==> config.mk <==
export PLATFORM = ihp-sg13g2
export DESIGN_NAME = ladybird_lsu
export DESIGN_NICKNAME = d
export VERILOG_FILES = /design/src/rtl/ladybird_lsu.sv
export SDC_FILE = /design/constraint.sdc
export NUM_CORES = 1
export LEC_CHECK = 0
export BUFFER_PORTS_ARGS = -buffer_cell sg13g2_buf_2
export CAP_MARGIN = 30
export CORE_MARGIN = 20
export CORE_UTILIZATION = 58
export DETAILED_ROUTE_END_ITERATION = 8
export PLACE_DENSITY = 0.87
export SYNTH_ARGS = -nofsm -noshare
export SYNTH_HDL_FRONTEND = slang
export SYNTH_SLANG_ARGS = --single-unit
==> constraint.sdc <==
create_clock -name clk -period 4.3 [get_ports clk]
set_clock_uncertainty 0.15 [all_clocks]
set_input_delay 0 -clock clk [delete_from_list [all_inputs] [get_ports clk]]
set_output_delay 0 -clock clk [all_outputs]
set_load 0.005 [all_outputs]
==> src/rtl/ladybird_lsu.sv <==
// ladybird_lsu: single-outstanding load/store unit between the core and a
// word-wide data bus. Forms word-aligned requests with byte strobes, extends
// load data, and reports misaligned/illegal/timed-out accesses as errors.
module ladybird_lsu #(
  parameter int XLEN    = 32,
  parameter int TIMEOUT = 255
) (
  input  logic            clk,
  input  logic            nrst,
  input  logic            i_valid,
  output logic            i_ready,
  input  logic [XLEN-1:0] i_addr,
  input  logic [XLEN-1:0] i_data,
  input  logic            i_we,
  input  logic [2:0]      i_funct,
  output logic            o_valid,
  input  logic            o_ready,
  output logic [XLEN-1:0] o_data,
  output logic            o_err,
  output logic            bus_valid,
  input  logic            bus_ready,
  output logic [XLEN-1:0] bus_addr,
  output logic            bus_we,
  output logic [3:0]      bus_wstrb,
  output logic [XLEN-1:0] bus_wdata,
  input  logic            bus_rvalid,
  input  logic [XLEN-1:0] bus_rdata
);
  // Counter is at least 8 bits, wider only when TIMEOUT needs it.
  localparam int CW = (TIMEOUT > 255) ? $clog2(TIMEOUT + 1) : 8;

  typedef enum logic [1:0] {IDLE, REQ, WAIT, RESP} state_t;

  state_t          state, state_nx;
  logic [XLEN-1:0] addr_q, data_q, rsp_data, shifted, load_ext;
  logic            we_q, rsp_err, illegal, tmo;
  logic [2:0]      funct_q;
  logic [CW-1:0]   cnt;

  // Timeout fires on the cycle whose increment would make cnt reach TIMEOUT.
  assign tmo = (TIMEOUT != 0) && (cnt == CW'(TIMEOUT - 1));

  // Outputs come only from state and latched registers.
  assign i_ready   = (state == IDLE);
  assign bus_valid = (state == REQ);
  assign o_valid   = (state == RESP);
  assign o_data    = rsp_data;
  assign o_err     = rsp_err;
  assign bus_addr  = {addr_q[XLEN-1:2], 2'b00};
  assign bus_we    = we_q;

  // Legality of the incoming request: funct code and natural alignment.
  always_comb begin
    illegal = 1'b0;
    if (i_we) begin
      if (i_funct[2] || i_funct[1:0] == 2'b11) illegal = 1'b1;
    end else if (i_funct == 3'b011 || i_funct[2:1] == 2'b11) begin
      illegal = 1'b1;
    end
    if (i_funct[1:0] == 2'b01 && i_addr[0]) illegal = 1'b1;
    if (i_funct[1:0] == 2'b10 && i_addr[1:0] != 2'b00) illegal = 1'b1;
  end

  // Store strobes and lane-replicated write data from the latched request.
  always_comb begin
    bus_wstrb = 4'b0000;
    bus_wdata = data_q;
    case (funct_q[1:0])
      2'b00: begin
        bus_wstrb = 4'b0001 << addr_q[1:0];
        bus_wdata = {4{data_q[7:0]}};
      end
      2'b01: begin
        bus_wstrb = 4'b0011 << addr_q[1:0];
        bus_wdata = {2{data_q[15:0]}};
      end
      2'b10:   bus_wstrb = 4'b1111;
      default: bus_wstrb = 4'b0000;
    endcase
    if (!we_q) bus_wstrb = 4'b0000;
  end

  // Load extraction: shift the addressed lane down, then sign/zero-extend.
  always_comb begin
    shifted  = bus_rdata >> {addr_q[1:0], 3'b000};
    load_ext = '0;
    case (funct_q)
      3'b000:  load_ext = {{(XLEN-8){shifted[7]}}, shifted[7:0]};
      3'b001:  load_ext = {{(XLEN-16){shifted[15]}}, shifted[15:0]};
      3'b010:  load_ext = bus_rdata;
      3'b100:  load_ext = {{(XLEN-8){1'b0}}, shifted[7:0]};
      3'b101:  load_ext = {{(XLEN-16){1'b0}}, shifted[15:0]};
      default: load_ext = '0;
    endcase
  end

  // FSM state register.
  always_ff @(posedge clk) begin
    if (!nrst) state <= IDLE;
    else       state <= state_nx;
  end

  // FSM next state; timeout wins over a same-cycle bus event.
  always_comb begin
    state_nx = state;
    case (state)
      IDLE: if (i_valid) state_nx = illegal ? RESP : REQ;
      REQ: begin
        if (tmo)            state_nx = RESP;
        else if (bus_ready) state_nx = WAIT;
      end
      WAIT: begin
        if (tmo || bus_rvalid) state_nx = RESP;
      end
      RESP: if (o_ready) state_nx = IDLE;
      default: state_nx = IDLE;
    endcase
  end

  // Request latch, timeout counter and response registers.
  always_ff @(posedge clk) begin
    if (!nrst) begin
      addr_q   <= '0;
      data_q   <= '0;
      we_q     <= 1'b0;
      funct_q  <= 3'b000;
      rsp_data <= '0;
      rsp_err  <= 1'b0;
      cnt      <= '0;
    end else begin
      case (state)
        IDLE: if (i_valid) begin
          addr_q   <= i_addr;
          data_q   <= i_data;
          we_q     <= i_we;
          funct_q  <= i_funct;
          cnt      <= '0;
          rsp_data <= '0;
          rsp_err  <= illegal;
        end
        REQ: begin
          cnt <= cnt + 1'b1;
          if (tmo) begin
            rsp_data <= '0;
            rsp_err  <= 1'b1;
          end
        end
        WAIT: begin
          cnt <= cnt + 1'b1;
          if (tmo) begin
            rsp_data <= '0;
            rsp_err  <= 1'b1;
          end else if (bus_rvalid) begin
            rsp_data <= we_q ? '0 : load_ext;
            rsp_err  <= 1'b0;
          end
        end
        default: ;
      endcase
    end
  end
endmodule

==> results of run 1 <==
-- cell families after synthesis --
kind of cell | count (synthesis)
buffers and inverters | 129
flip-flops | 111
AND/OR/NAND/NOR | 313
multiplexers | 33
XOR/XNOR | 3
other | 2
AO/OA/AOI/OAI | 215
-- power groups by stage --
stage | registers, W | clock network (W) | logic (W)
6_report | 0.00172 | 0.000858 | 0.00121
5_1_grt | 0.00173 | 0.000897 | 0.00131
4_1_cts | 0.00171 | 0.000865 | 0.00115
3_5_place_dp | 0.00173 | 0 | 0.00106
3_3_place_gp | 0.00172 | 0 | 0.00104
2_1_floorplan | 0.00169 | 0 | 0.000756
-- layout by cell type, fill, tap and decap left out, types with 8 or more instances in the layout --
master | synthesis | routed
buf_2 | 7 | 208
dfrbpq_1 | 111 | 111
tiehi | 1 | 111
dlygate4sd3_1 | 0 | 110
o21ai_1 | 102 | 102
nand2_1 | 96 | 96
a21oi_1 | 91 | 91
buf_1 | 103 | 90
nand3_1 | 86 | 86
and2_1 | 57 | 57
mux2_1 | 26 | 26
nor2_1 | 23 | 23
buf_16 | 1 | 16
inv_1 | 13 | 14
nand4_1 | 14 | 14
nor2b_1 | 11 | 11
a22oi_1 | 10 | 10
a21o_1 | 8 | 8
-- metrics by stage --
step | power, W | utilization, % | area (um^2) | setup slack, ns | std cells
6_report | 0.00379 | 84.4 | 16900 | 2.04 | 1227
5_1_grt | 0.00394 | 84.4 | 16900 | 1.90 | 1227
4_1_cts | 0.00373 | 84.3 | 16900 | 2.10 | 1226
3_5_place_dp | 0.00279 | 71.7 | 14400 | 2.46 | 1099
3_3_place_gp | 0.00276 | 71.7 | 14400 | 2.52 | 1099
2_1_floorplan | 0.00245 | - | 12800 | 2.83 | 917
-- final cells by class --
cell class / count / area share (%)
multi-input combinational: 564 / 32.6
sequential: 111 / 32.1
timing repair buffer: 408 / 25.6
tie: 113 / 4.84
clock buffer: 17 / 4.43
inverter: 13 / 0.418
clock inverter: 1 / 0.0321
-- worst min path at each step --
stage	end	slack, ns	cells after the start
6_report	funct_q[0]$_SDFFE_PN0P_	0.02	4
3_3_place_gp	addr_q[15]$_SDFFE_PN0P_	0.02	3
2_1_floorplan	addr_q[10]$_SDFFE_PN0P_	-0.04	2
5_1_grt	funct_q[1]$_SDFFE_PN0P_	0.03	4
3_5_place_dp	data_q[18]$_SDFFE_PN0P_	0.03	3
4_1_cts	o_data[15]$_SDFFE_PN0P_	0.01	5
-- per-layer routing --
layer	up-vias	routed length, um	global-route usage (%)
Metal5	-	34	0
Metal4	14	3490	2.16
Metal3	473	14800	19.6
Metal2	3629	18800	38.9
Metal1	3569	-	-
-- state kept, by name, summed over array words and instances, names as in the netlist --
signal and flops:
state 2, cnt 8, data_q 32, bus_we 1, o_err 1, o_data 32
addr_q 32, funct_q 3
-- worst register-to-register path: stages (launching register included) --
cell and delay (ns):
dfrbpq_1 0.18, buf_1 0.15, buf_1 0.19, nand2_1 0.15, nor4_1 0.21, nand3_1 0.38, buf_1 0.24, o21ai_1 0.13
dlygate4sd3_1 0.39
-- what timing repair did --
item | in CTS | in global routing
endpoints found under the setup margin | 0 | 0
hold buffers | 109 | 1
endpoints found under the hold margin | 103 | 1
==> impl_metrics.json, run 1 <==
{
  "vias_per_cell": 6.26,
  "dpl.hpwl_mm": 24.0,
  "end_kind": "register",
  "violations": "max-fanout violations",
  "drtIter0Drc": 894,
  "cp-start-kind": "register",
  "peakVddDrop_mv": 10.7,
  "drv_fanout": 1,
  "fp.dieW_um": 184,
  "worst_r2r_endpoint": "o_data[19]$_SDFFE_PN0P_",
  "clockBufferDepth": 2,
  "dr.pass1.iters": 5,
  "rows": 37,
  "synth_mux_area_share_pct": 6.17,
  "p_int_w": 0.00269,
  "gp_congestion": 0.597,
  "p_comb_share_pct": 32.0,
  "p_per_area_mw_per_mm2": 224,
  "crit_type": "register to register",
  "synth.most_common_cell": "dfrbpq_1",
  "tapCellCount": 0,
  "hold_viol": 0,
  "synthXorXnorAreaFrac_pct": 0.364,
  "drv_slew": 0,
  "holdCritStartpoint": "i_valid",
  "htreeDepth": 4,
  "layout-drive-gt1-share_pct": 18.7,
  "crit_path_start": "state[1]$_SDFFE_PN0P_",
  "fin_crit_sh_pct": 52.6,
  "p_leak_nw": 347,
  "fmax_mhz": 442,
  "r2r_start": "state[1]$_SDFFE_PN0P_",
  "rr_worst_depth": 8,
  "synth_compound_area_share_pct": 16.9,
  "avgSynthCellArea_um2": 14.9,
  "synth-seq-cells": 111,
  "worstPathRequired_ns": 4.34,
  "vias": 7685,
  "fin_nets": 1334,
  "synth_top_cell_by_area": "dfrbpq_1",
  "grt_usage_pct": 14.5,
  "yosys_warnings": 1,
  "ios": 211,
  "crit_end": "o_data[19]$_SDFFE_PN0P_",
  "totalWireLength_mm": 37.1,
  "synth.distinct_cells": 34,
  "status": "finished with violations",
  "switching_share_pct": 29.0,
  "drc": 0,
  "setup_tns_ns": 0,
  "grt_pass1_vias": 7403,
  "reg2reg_slack_ns": 2.04,
  "cts_sinks": 111,
  "clock_power_share_pct": 22.7,
  "post_cts_resized": 0,
  "syn_area_mm2": 0.0120,
  "postCtsSetupBuffers": 0,
  "regArea_mm2": 0.00544,
  "seqPwrFrac_pct": 45.4,
  "syn_inst": 806,
  "grt_max_degree": 17,
  "cp_slowest_cell": "dlygate4sd3_1",
  "num_antenna_cells": 0,
  "area_growth_pct": 41.4,
  "synthSimpleGateAreaFrac_pct": 22.7,
  "crit_path_max_incr_delay_ns": 0.39,
  "whs_ns": 0.0243,
  "crit_top_cell": "buf_1",
  "critPathTopFamily": "buffers and inverters",
  "rsz0062_at_grt": "no",
  "min_period_ns": 2.26,
  "worstSkewPairLatency_ns": 0.29,
  "synthTopCellsByCount": "111 x dfrbpq_1, 103 x buf_1, 102 x o21ai_1",
  "start_util_pct": 59.7,
  "cp.depth": 8,
  "synth_comb_area_leader": "simple AND/OR/NAND/NOR gates",
  "postRouteAntennaNets": 0,
  "tightest_slew_ns": 0.385,
  "crit_buf_inv": 4,
  "synth-seq-area-share_pct": 45.4,
  "max_cap_viol_count": 0,
  "cts-buffers-inserted": 17,
  "synth.area.top_cells": "dfrbpq_1 45%, o21ai_1 7.7%, a21oi_1 6.9%",
  "die_h_um": 184,
  "cts_tree": "built",
  "synth-main-ff-cell": "dfrbpq_1",
  "cts.clk_slew.worst_paths_ns": 0.03,
  "die-area_mm2": 0.0337,
  "wire_per_inst_um": 30.2,
  "portBuffers": 208,
  "netlist.area_leader.share_pct": 45.4,
  "core-area_mm2": 0.0201,
  "cts-root-buf": "buf_8",
  "relSlewSlack_pct": 84.7,
  "multi_input_area_mm2": 0.00551,
  "path_cells": "buf_1 -> buf_1 -> nand2_1 -> nor4_1 -> nand3_1 -> buf_1 -> o21ai_1 -> dlygate4sd3_1",
  "grt_overflow": 0,
  "cp.arrival_ns": 2.30,
  "finalSetupViolations": 0,
  "cp_max_fo": 8,
  "grt_pass1_wl_mm": 55.2,
  "min_path_type": "input pin to register",
  "fillCellCount": 685,
  "antenna_found_initial": 0,
  "switchingPower_w": 0.00110
}
(Power assumes the default switching activity.)
==> run 2: changes to the inputs <==
Settings changed: CORE_UTILIZATION 58 to 54, PLACE_DENSITY 0.87 to 0.82.
Clock period 4.3 ns to 2.1 ns, I/O delays scaled along.
==> run 2 against run 1 <==
Non-clock buffer count up 10. Hold slack better by 0.0050 ns. Flip-flop and latch count unchanged. Utilization down 4.4 points. The flow still finishes with violations (max-fanout violations). Global-route usage down 1.4 points. Combinational power up 100%. Sequential share of layout area down 0.21 points.
==> impl_metrics.json, run 2 (synthesized netlist as in run 1, its figures left out) <==
{
  "status": "finished with violations",
  "violations": "max-fanout violations",
  "fp.dieW_um": 189,
  "fin_nets": 1344,
  "final_cell_mix": "210 x buf_2, 113 x dlygate4sd3_1, 111 x dfrbpq_1, 111 x tiehi, 102 x o21ai_1",
  "placed_cells": 1106,
  "wl_metal4_mm": 2.24,
  "grt_overflow": 0,
  "final_common_cell": "buf_2",
  "cts-buffers-inserted": 17,
  "max_cap_viol_count": 0,
  "ios": 211,
  "critPathTopFamily": "buffers and inverters",
  "min_period_ns": 1.98,
  "reg2reg_slack_ns": 0.12,
  "layout.cells.non_filler": 1237,
  "crit_path_max_incr_delay_ns": 0.38,
  "place_area_mm2": 0.0144,
  "holdCritStartpoint": "o_ready",
  "metal4_usage_pct": 1.28,
  "min_path_type": "input pin to register",
  "clockBufferDepth": 2,
  "totalWireLength_mm": 35.6,
  "drtIter0Drc": 555,
  "metal3WireLength_mm": 14.5,
  "dr.pass1.iters": 5,
  "worst_r2r_endpoint": "o_data[16]$_SDFFE_PN0P_",
  "relSlewSlack_pct": 86.6,
  "grt_use_metal3_pct": 18.1,
  "postRouteAntennaNets": 0,
  "tightest_slew_ns": 0.336,
  "end_kind": "register",
  "regArea_mm2": 0.00544,
  "busiest_layer": "Metal2",
  "die-area_mm2": 0.0357,
  "die_h_um": 189,
  "fmax_mhz": 505,
  "place_ws_ns": 0.480,
  "drv_fanout": 1,
  "layout-drive-gt1-share_pct": 18.8,
  "design_area_mm2": 0.0170,
  "peakVddDrop_mv": 9.32,
  "fillCellCount": 839,
  "cp-start-kind": "register",
  "cts_tree": "built",
  "drv_slew": 0,
  "rr_worst_depth": 9,
  "setup_tns_ns": 0,
  "core-area_mm2": 0.0213,
  "cts-root-buf": "buf_8",
  "grt_pass1_vias": 7173,
  "crit_top_cell": "buf_1",
  "finalSetupViolations": 0,
  "p_per_area_mw_per_mm2": 453,
  "hold_viol": 0,
  "area_growth_pct": 42.3,
  "multi_input_area_mm2": 0.00552,
  "whs_ns": 0.0293,
  "use_metal2_pct": 35.0,
  "postCtsSetupBuffers": 0,
  "cp_max_fo": 8,
  "drc": 0,
  "worstHoldPathCells": 6,
  "r2r_start": "funct_q[1]$_SDFFE_PN0P_",
  "holdPathEnd": "state[1]$_SDFFE_PN0P_",
  "worstPathRequired_ns": 2.13,
  "grt_pass1_wl_mm": 53.1,
  "gp_congestion": 0.602,
  "fin_crit_sh_pct": 94.3,
  "portBuffers": 208,
  "grt_usage_pct": 13.1,
  "cp.arrival_ns": 2.01,
  "rsz0062_at_grt": "no",
  "htreeDepth": 4,
  "tapCellCount": 0,
  "crit_type": "register to register",
  "path_cells": "buf_1 -> buf_1 -> nor2_1 -> nand3_1 -> nand4_1 -> buf_1 -> o21ai_1 -> o21ai_1 -> dlygate4sd3_1",
  "worst_slack_ns": 0.120,
  "cp_slowest_cell": "dlygate4sd3_1",
  "crit_buf_inv": 4,
  "antenna_found_initial": 0,
  "rows": 38,
  "worstSkewPairLatency_ns": 0.30,
  "p_leak_nw": 411,
  "vias": 7390,
  "wire_per_inst_um": 28.8,
  "dpl.hpwl_mm": 24.2,
  "num_antenna_cells": 0,
  "grt_max_degree": 17,
  "vias_per_cell": 5.97,
  "cts.clk_slew.worst_paths_ns": 0.03,
  "drt-metal2-wl_mm": 18.9,
  "cts_sinks": 111,
  "start_util_pct": 56.2
}
==> run 2: cell types whose count changed in the layout (fill, tap and decap cells not counted), sizes merged <==
cell / delta
buf: +7
dlygate4sd3: +3
==> run 2: final cells by class <==
cell class | count | share of cell area, %
sequential | 111 | 31.9
inverter | 13 | 0.415
timing repair buffer | 418 | 26.1
clock buffer | 17 | 4.40
multi-input combinational | 564 | 32.4
tie | 113 | 4.81
clock inverter | 1 | 0.0319
==> run 2: repair_timing <==
item,4_1_cts,5_1_grt
gates resized for setup,0,2
hold buffers,113,0
hold endpoints to repair,108,0
setup endpoints to repair,0,2
==> run 2: power breakdown <==
group	internal, W	total [W]	switching [W]
Combinational	0.00105	0.00245	0.00141
Clock	0.00114	0.00175	0.000610
Sequential	0.00335	0.00352	0.000172
Total	0.00553	0.00772	0.00219
==> run 2: worst max-delay path by stage <==
stage,startpoint,end,slack [ns],cells past startpoint
floorplan,cnt[4]$_SDFFE_PN0P_,o_data[16]$_SDFFE_PN0P_,0.63,8
global placement,addr_q[1]$_SDFFE_PN0P_,o_data[2]$_SDFFE_PN0P_,0.51,8
detailed placement,addr_q[1]$_SDFFE_PN0P_,o_data[5]$_SDFFE_PN0P_,0.48,8
CTS,cnt[4]$_SDFFE_PN0P_,o_data[16]$_SDFFE_PN0P_,0.15,7
global route,state[0]$_SDFFE_PN0P_,addr_q[21]$_SDFFE_PN0P_,0.04,8
finish,funct_q[1]$_SDFFE_PN0P_,o_data[16]$_SDFFE_PN0P_,0.12,9
==> run 2: layer usage <==
| layer | vias to the layer above | share of wire (%) |
|---|---|---|
| Metal1 | 3593 | - |
| Metal2 | 3449 | 53 |
| Metal3 | 348 | 41 |
| Metal4 | 0 | 6.3 |
| Metal5 | - | 0 |
==> run 2: worst register-to-register path, stage delays in order, from the launching register on <==
cell,delay (ns)
dfrbpq_1,0.20
buf_1,0.16
buf_1,0.18
nor2_1,0.07
nand3_1,0.05
nand4_1,0.26
buf_1,0.22
o21ai_1,0.13
o21ai_1,0.06
dlygate4sd3_1,0.38
==> run 2: through the flow <==
stage	utilization, %	total power, W
finish	80.0	0.00772
floorplan	-	0.00501
CTS	80.0	0.00763
detailed placement	67.8	0.00570
global route	80.0	0.00804
global placement	67.8	0.00566
==> run 3: changes to the inputs <==
Settings changed: PLACE_DENSITY 0.82 to 0.83, SKIP_CTS_REPAIR_TIMING set to 1.
==> run 3 against run 2 <==
Highest routed layer is now Metal5. Sequential power about the same. Largest cell class unchanged. Utilization decreased by 0.077 points. Maximum frequency decreased by 2.6%. The flow finishes with violations (negative hold slack, max-fanout violations). Non-clock buffer count unchanged. Setup slack got worse by 0.052 ns.
==> impl_metrics.json, run 3 (synthesized netlist as in run 1, its figures left out) <==
{
  "status": "finished with violations",
  "violations": "negative hold slack, max-fanout violations",
  "worstHoldPathCells": 4,
  "num_antenna_cells": 0,
  "cts_sinks": 111,
  "layout.cells.non_filler": 1237,
  "tightest_slew_ns": 0.407,
  "grt_max_degree": 17,
  "fmax_mhz": 492,
  "dr.pass1.iters": 5,
  "power_w": 0.00773,
  "relSlewSlack_pct": 83.8,
  "final_cell_mix": "209 x buf_2, 112 x dlygate4sd3_1, 111 x dfrbpq_1, 111 x tiehi, 102 x o21ai_1",
  "grt_pass1_vias": 6605,
  "start_util_pct": 56.2,
  "worst_r2r_endpoint": "data_q[13]$_SDFFE_PN0P_",
  "whs_ns": -0.0180,
  "holdPathEnd": "addr_q[0]$_SDFFE_PN0P_",
  "fillCellCount": 825,
  "layout-drive-gt1-share_pct": 18.6,
  "max_cap_viol_count": 0,
  "seqPwrFrac_pct": 45.6,
  "cp.arrival_ns": 2.05,
  "portBuffers": 208,
  "htreeDepth": 4,
  "drtIter0Drc": 656,
  "fin_crit_sh_pct": 96.8,
  "p_per_area_mw_per_mm2": 454,
  "peakVddDrop_mv": 10.9,
  "clock_power_share_pct": 22.5,
  "switchingPower_w": 0.00221,
  "cts_tree": "built",
  "r2r_start": "state[0]$_SDFFE_PN0P_",
  "p_comb_share_pct": 32.0,
  "cp-start-kind": "register",
  "wire_per_inst_um": 29.3,
  "min_path_type": "input pin to register",
  "cts-root-buf": "buf_8",
  "end_kind": "register",
  "gp_congestion": 0.597,
  "clockBufferDepth": 2,
  "core-area_mm2": 0.0213,
  "worstSkewPairLatency_ns": 0.30,
  "hold_viol": 3,
  "finalSetupViolations": 0,
  "crit_type": "register to register",
  "reg2reg_slack_ns": 0.07,
  "fp.dieW_um": 189,
  "totalWireLength_mm": 36.2,
  "holdCritStartpoint": "i_valid",
  "placed_cells": 1107,
  "cts-buffers-inserted": 17,
  "dpl.hpwl_mm": 23.8,
  "worstPathRequired_ns": 2.12,
  "cts.clk_slew.worst_paths_ns": 0.03,
  "p_leak_nw": 414,
  "die_h_um": 189,
  "grt_usage_pct": 10.8,
  "postRouteAntennaNets": 0,
  "final_common_cell": "buf_2",
  "fin_nets": 1344,
  "grt_pass1_wl_mm": 44.6,
  "tapCellCount": 0,
  "ios": 211,
  "area_growth_pct": 42.2,
  "vias": 7641,
  "die-area_mm2": 0.0357,
  "cp_max_fo": 8,
  "vias_per_cell": 6.18,
  "min_period_ns": 2.03,
  "p_int_w": 0.00552,
  "drv_slew": 0,
  "rows": 38,
  "rr_worst_depth": 8,
  "grt_overflow": 0,
  "antenna_found_initial": 0,
  "drc": 0,
  "switching_share_pct": 28.6,
  "drv_fanout": 1
}
-- run 3: changes by cell type in the layout (fill, tap and decap cells not counted), sizes merged --
| cell | previous run | this run |
|---|---|---|
| buf | 322 | 323 |
| dlygate4sd3 | 113 | 112 |
-- run 3: critical path, cell delays in order, from the launching register on --
cell and delay, ns:
dfrbpq_1 0.22, buf_1 0.17, nor2_1 0.15, buf_1 0.20, buf_1 0.18, buf_1 0.20
nand3_1 0.13, dlygate4sd3_1 0.42, a21oi_1 0.07
-- run 3: routing by layer --
| metal | global-route usage, % | wire length, um | vias to the layer above |
|---|---|---|---|
| Metal4 | 0.423 | 3000 | 15 |
| Metal2 | 26.1 | 18500 | 3556 |
| Metal5 | 0 | 99 | - |
| Metal3 | 17.5 | 14600 | 479 |
| Metal1 | - | - | 3591 |
-- run 3: through the flow --
stage	cell area, um^2	worst slack, ns	util [%]	TNS (ns)	hold WS [ns]
4_1_cts	15200	0.447	71.3	0	-0.288
2_1_floorplan	12800	0.628	-	0	-0.0407
3_3_place_gp	14400	0.525	67.8	0	0.0253
3_5_place_dp	14400	0.464	67.8	0	0.0290
5_1_grt	17000	-0.0367	79.9	-0.0367	0.0117
6_report	17000	0.0678	79.9	0	-0.0180
-- run 3: worst max-delay path by stage --
stage,start,cells after the start,end,slack [ns]
6_report,state[0]$_SDFFE_PN0P_,8,data_q[13]$_SDFFE_PN0P_,0.07
5_1_grt,state[0]$_SDFFE_PN0P_,8,data_q[13]$_SDFFE_PN0P_,-0.04
4_1_cts,state[0]$_SDFFE_PN0P_,6,i_ready,0.45
3_5_place_dp,cnt[4]$_SDFFE_PN0P_,5,o_data[8]$_SDFFE_PN0P_,0.46
3_3_place_gp,cnt[4]$_SDFFE_PN0P_,5,o_data[11]$_SDFFE_PN0P_,0.52
2_1_floorplan,cnt[4]$_SDFFE_PN0P_,8,o_data[16]$_SDFFE_PN0P_,0.63
-- run 3: final cells by class --
type / instances / area (um^2) / share of cell area [%]
Clock inverter: 1 / 5.44 / 0.0320
Clock buffer: 17 / 749 / 4.40
Sequential cell: 111 / 5440 / 31.9
Inverter: 13 / 70.8 / 0.416
Multi-Input combinational cell: 564 / 5510 / 32.4
Timing Repair Buffer: 418 / 4430 / 26.0
Tie cell: 113 / 820 / 4.82
-- run 3: power by group through the flow --
stage               sequential, W  combinational, W  clock (W)
floorplan                 0.00346           0.00155          0
global placement          0.00353           0.00214          0
detailed placement        0.00354           0.00218          0
CTS                       0.00351           0.00220    0.00175
global route              0.00355           0.00268    0.00182
finish                    0.00352           0.00247    0.00174
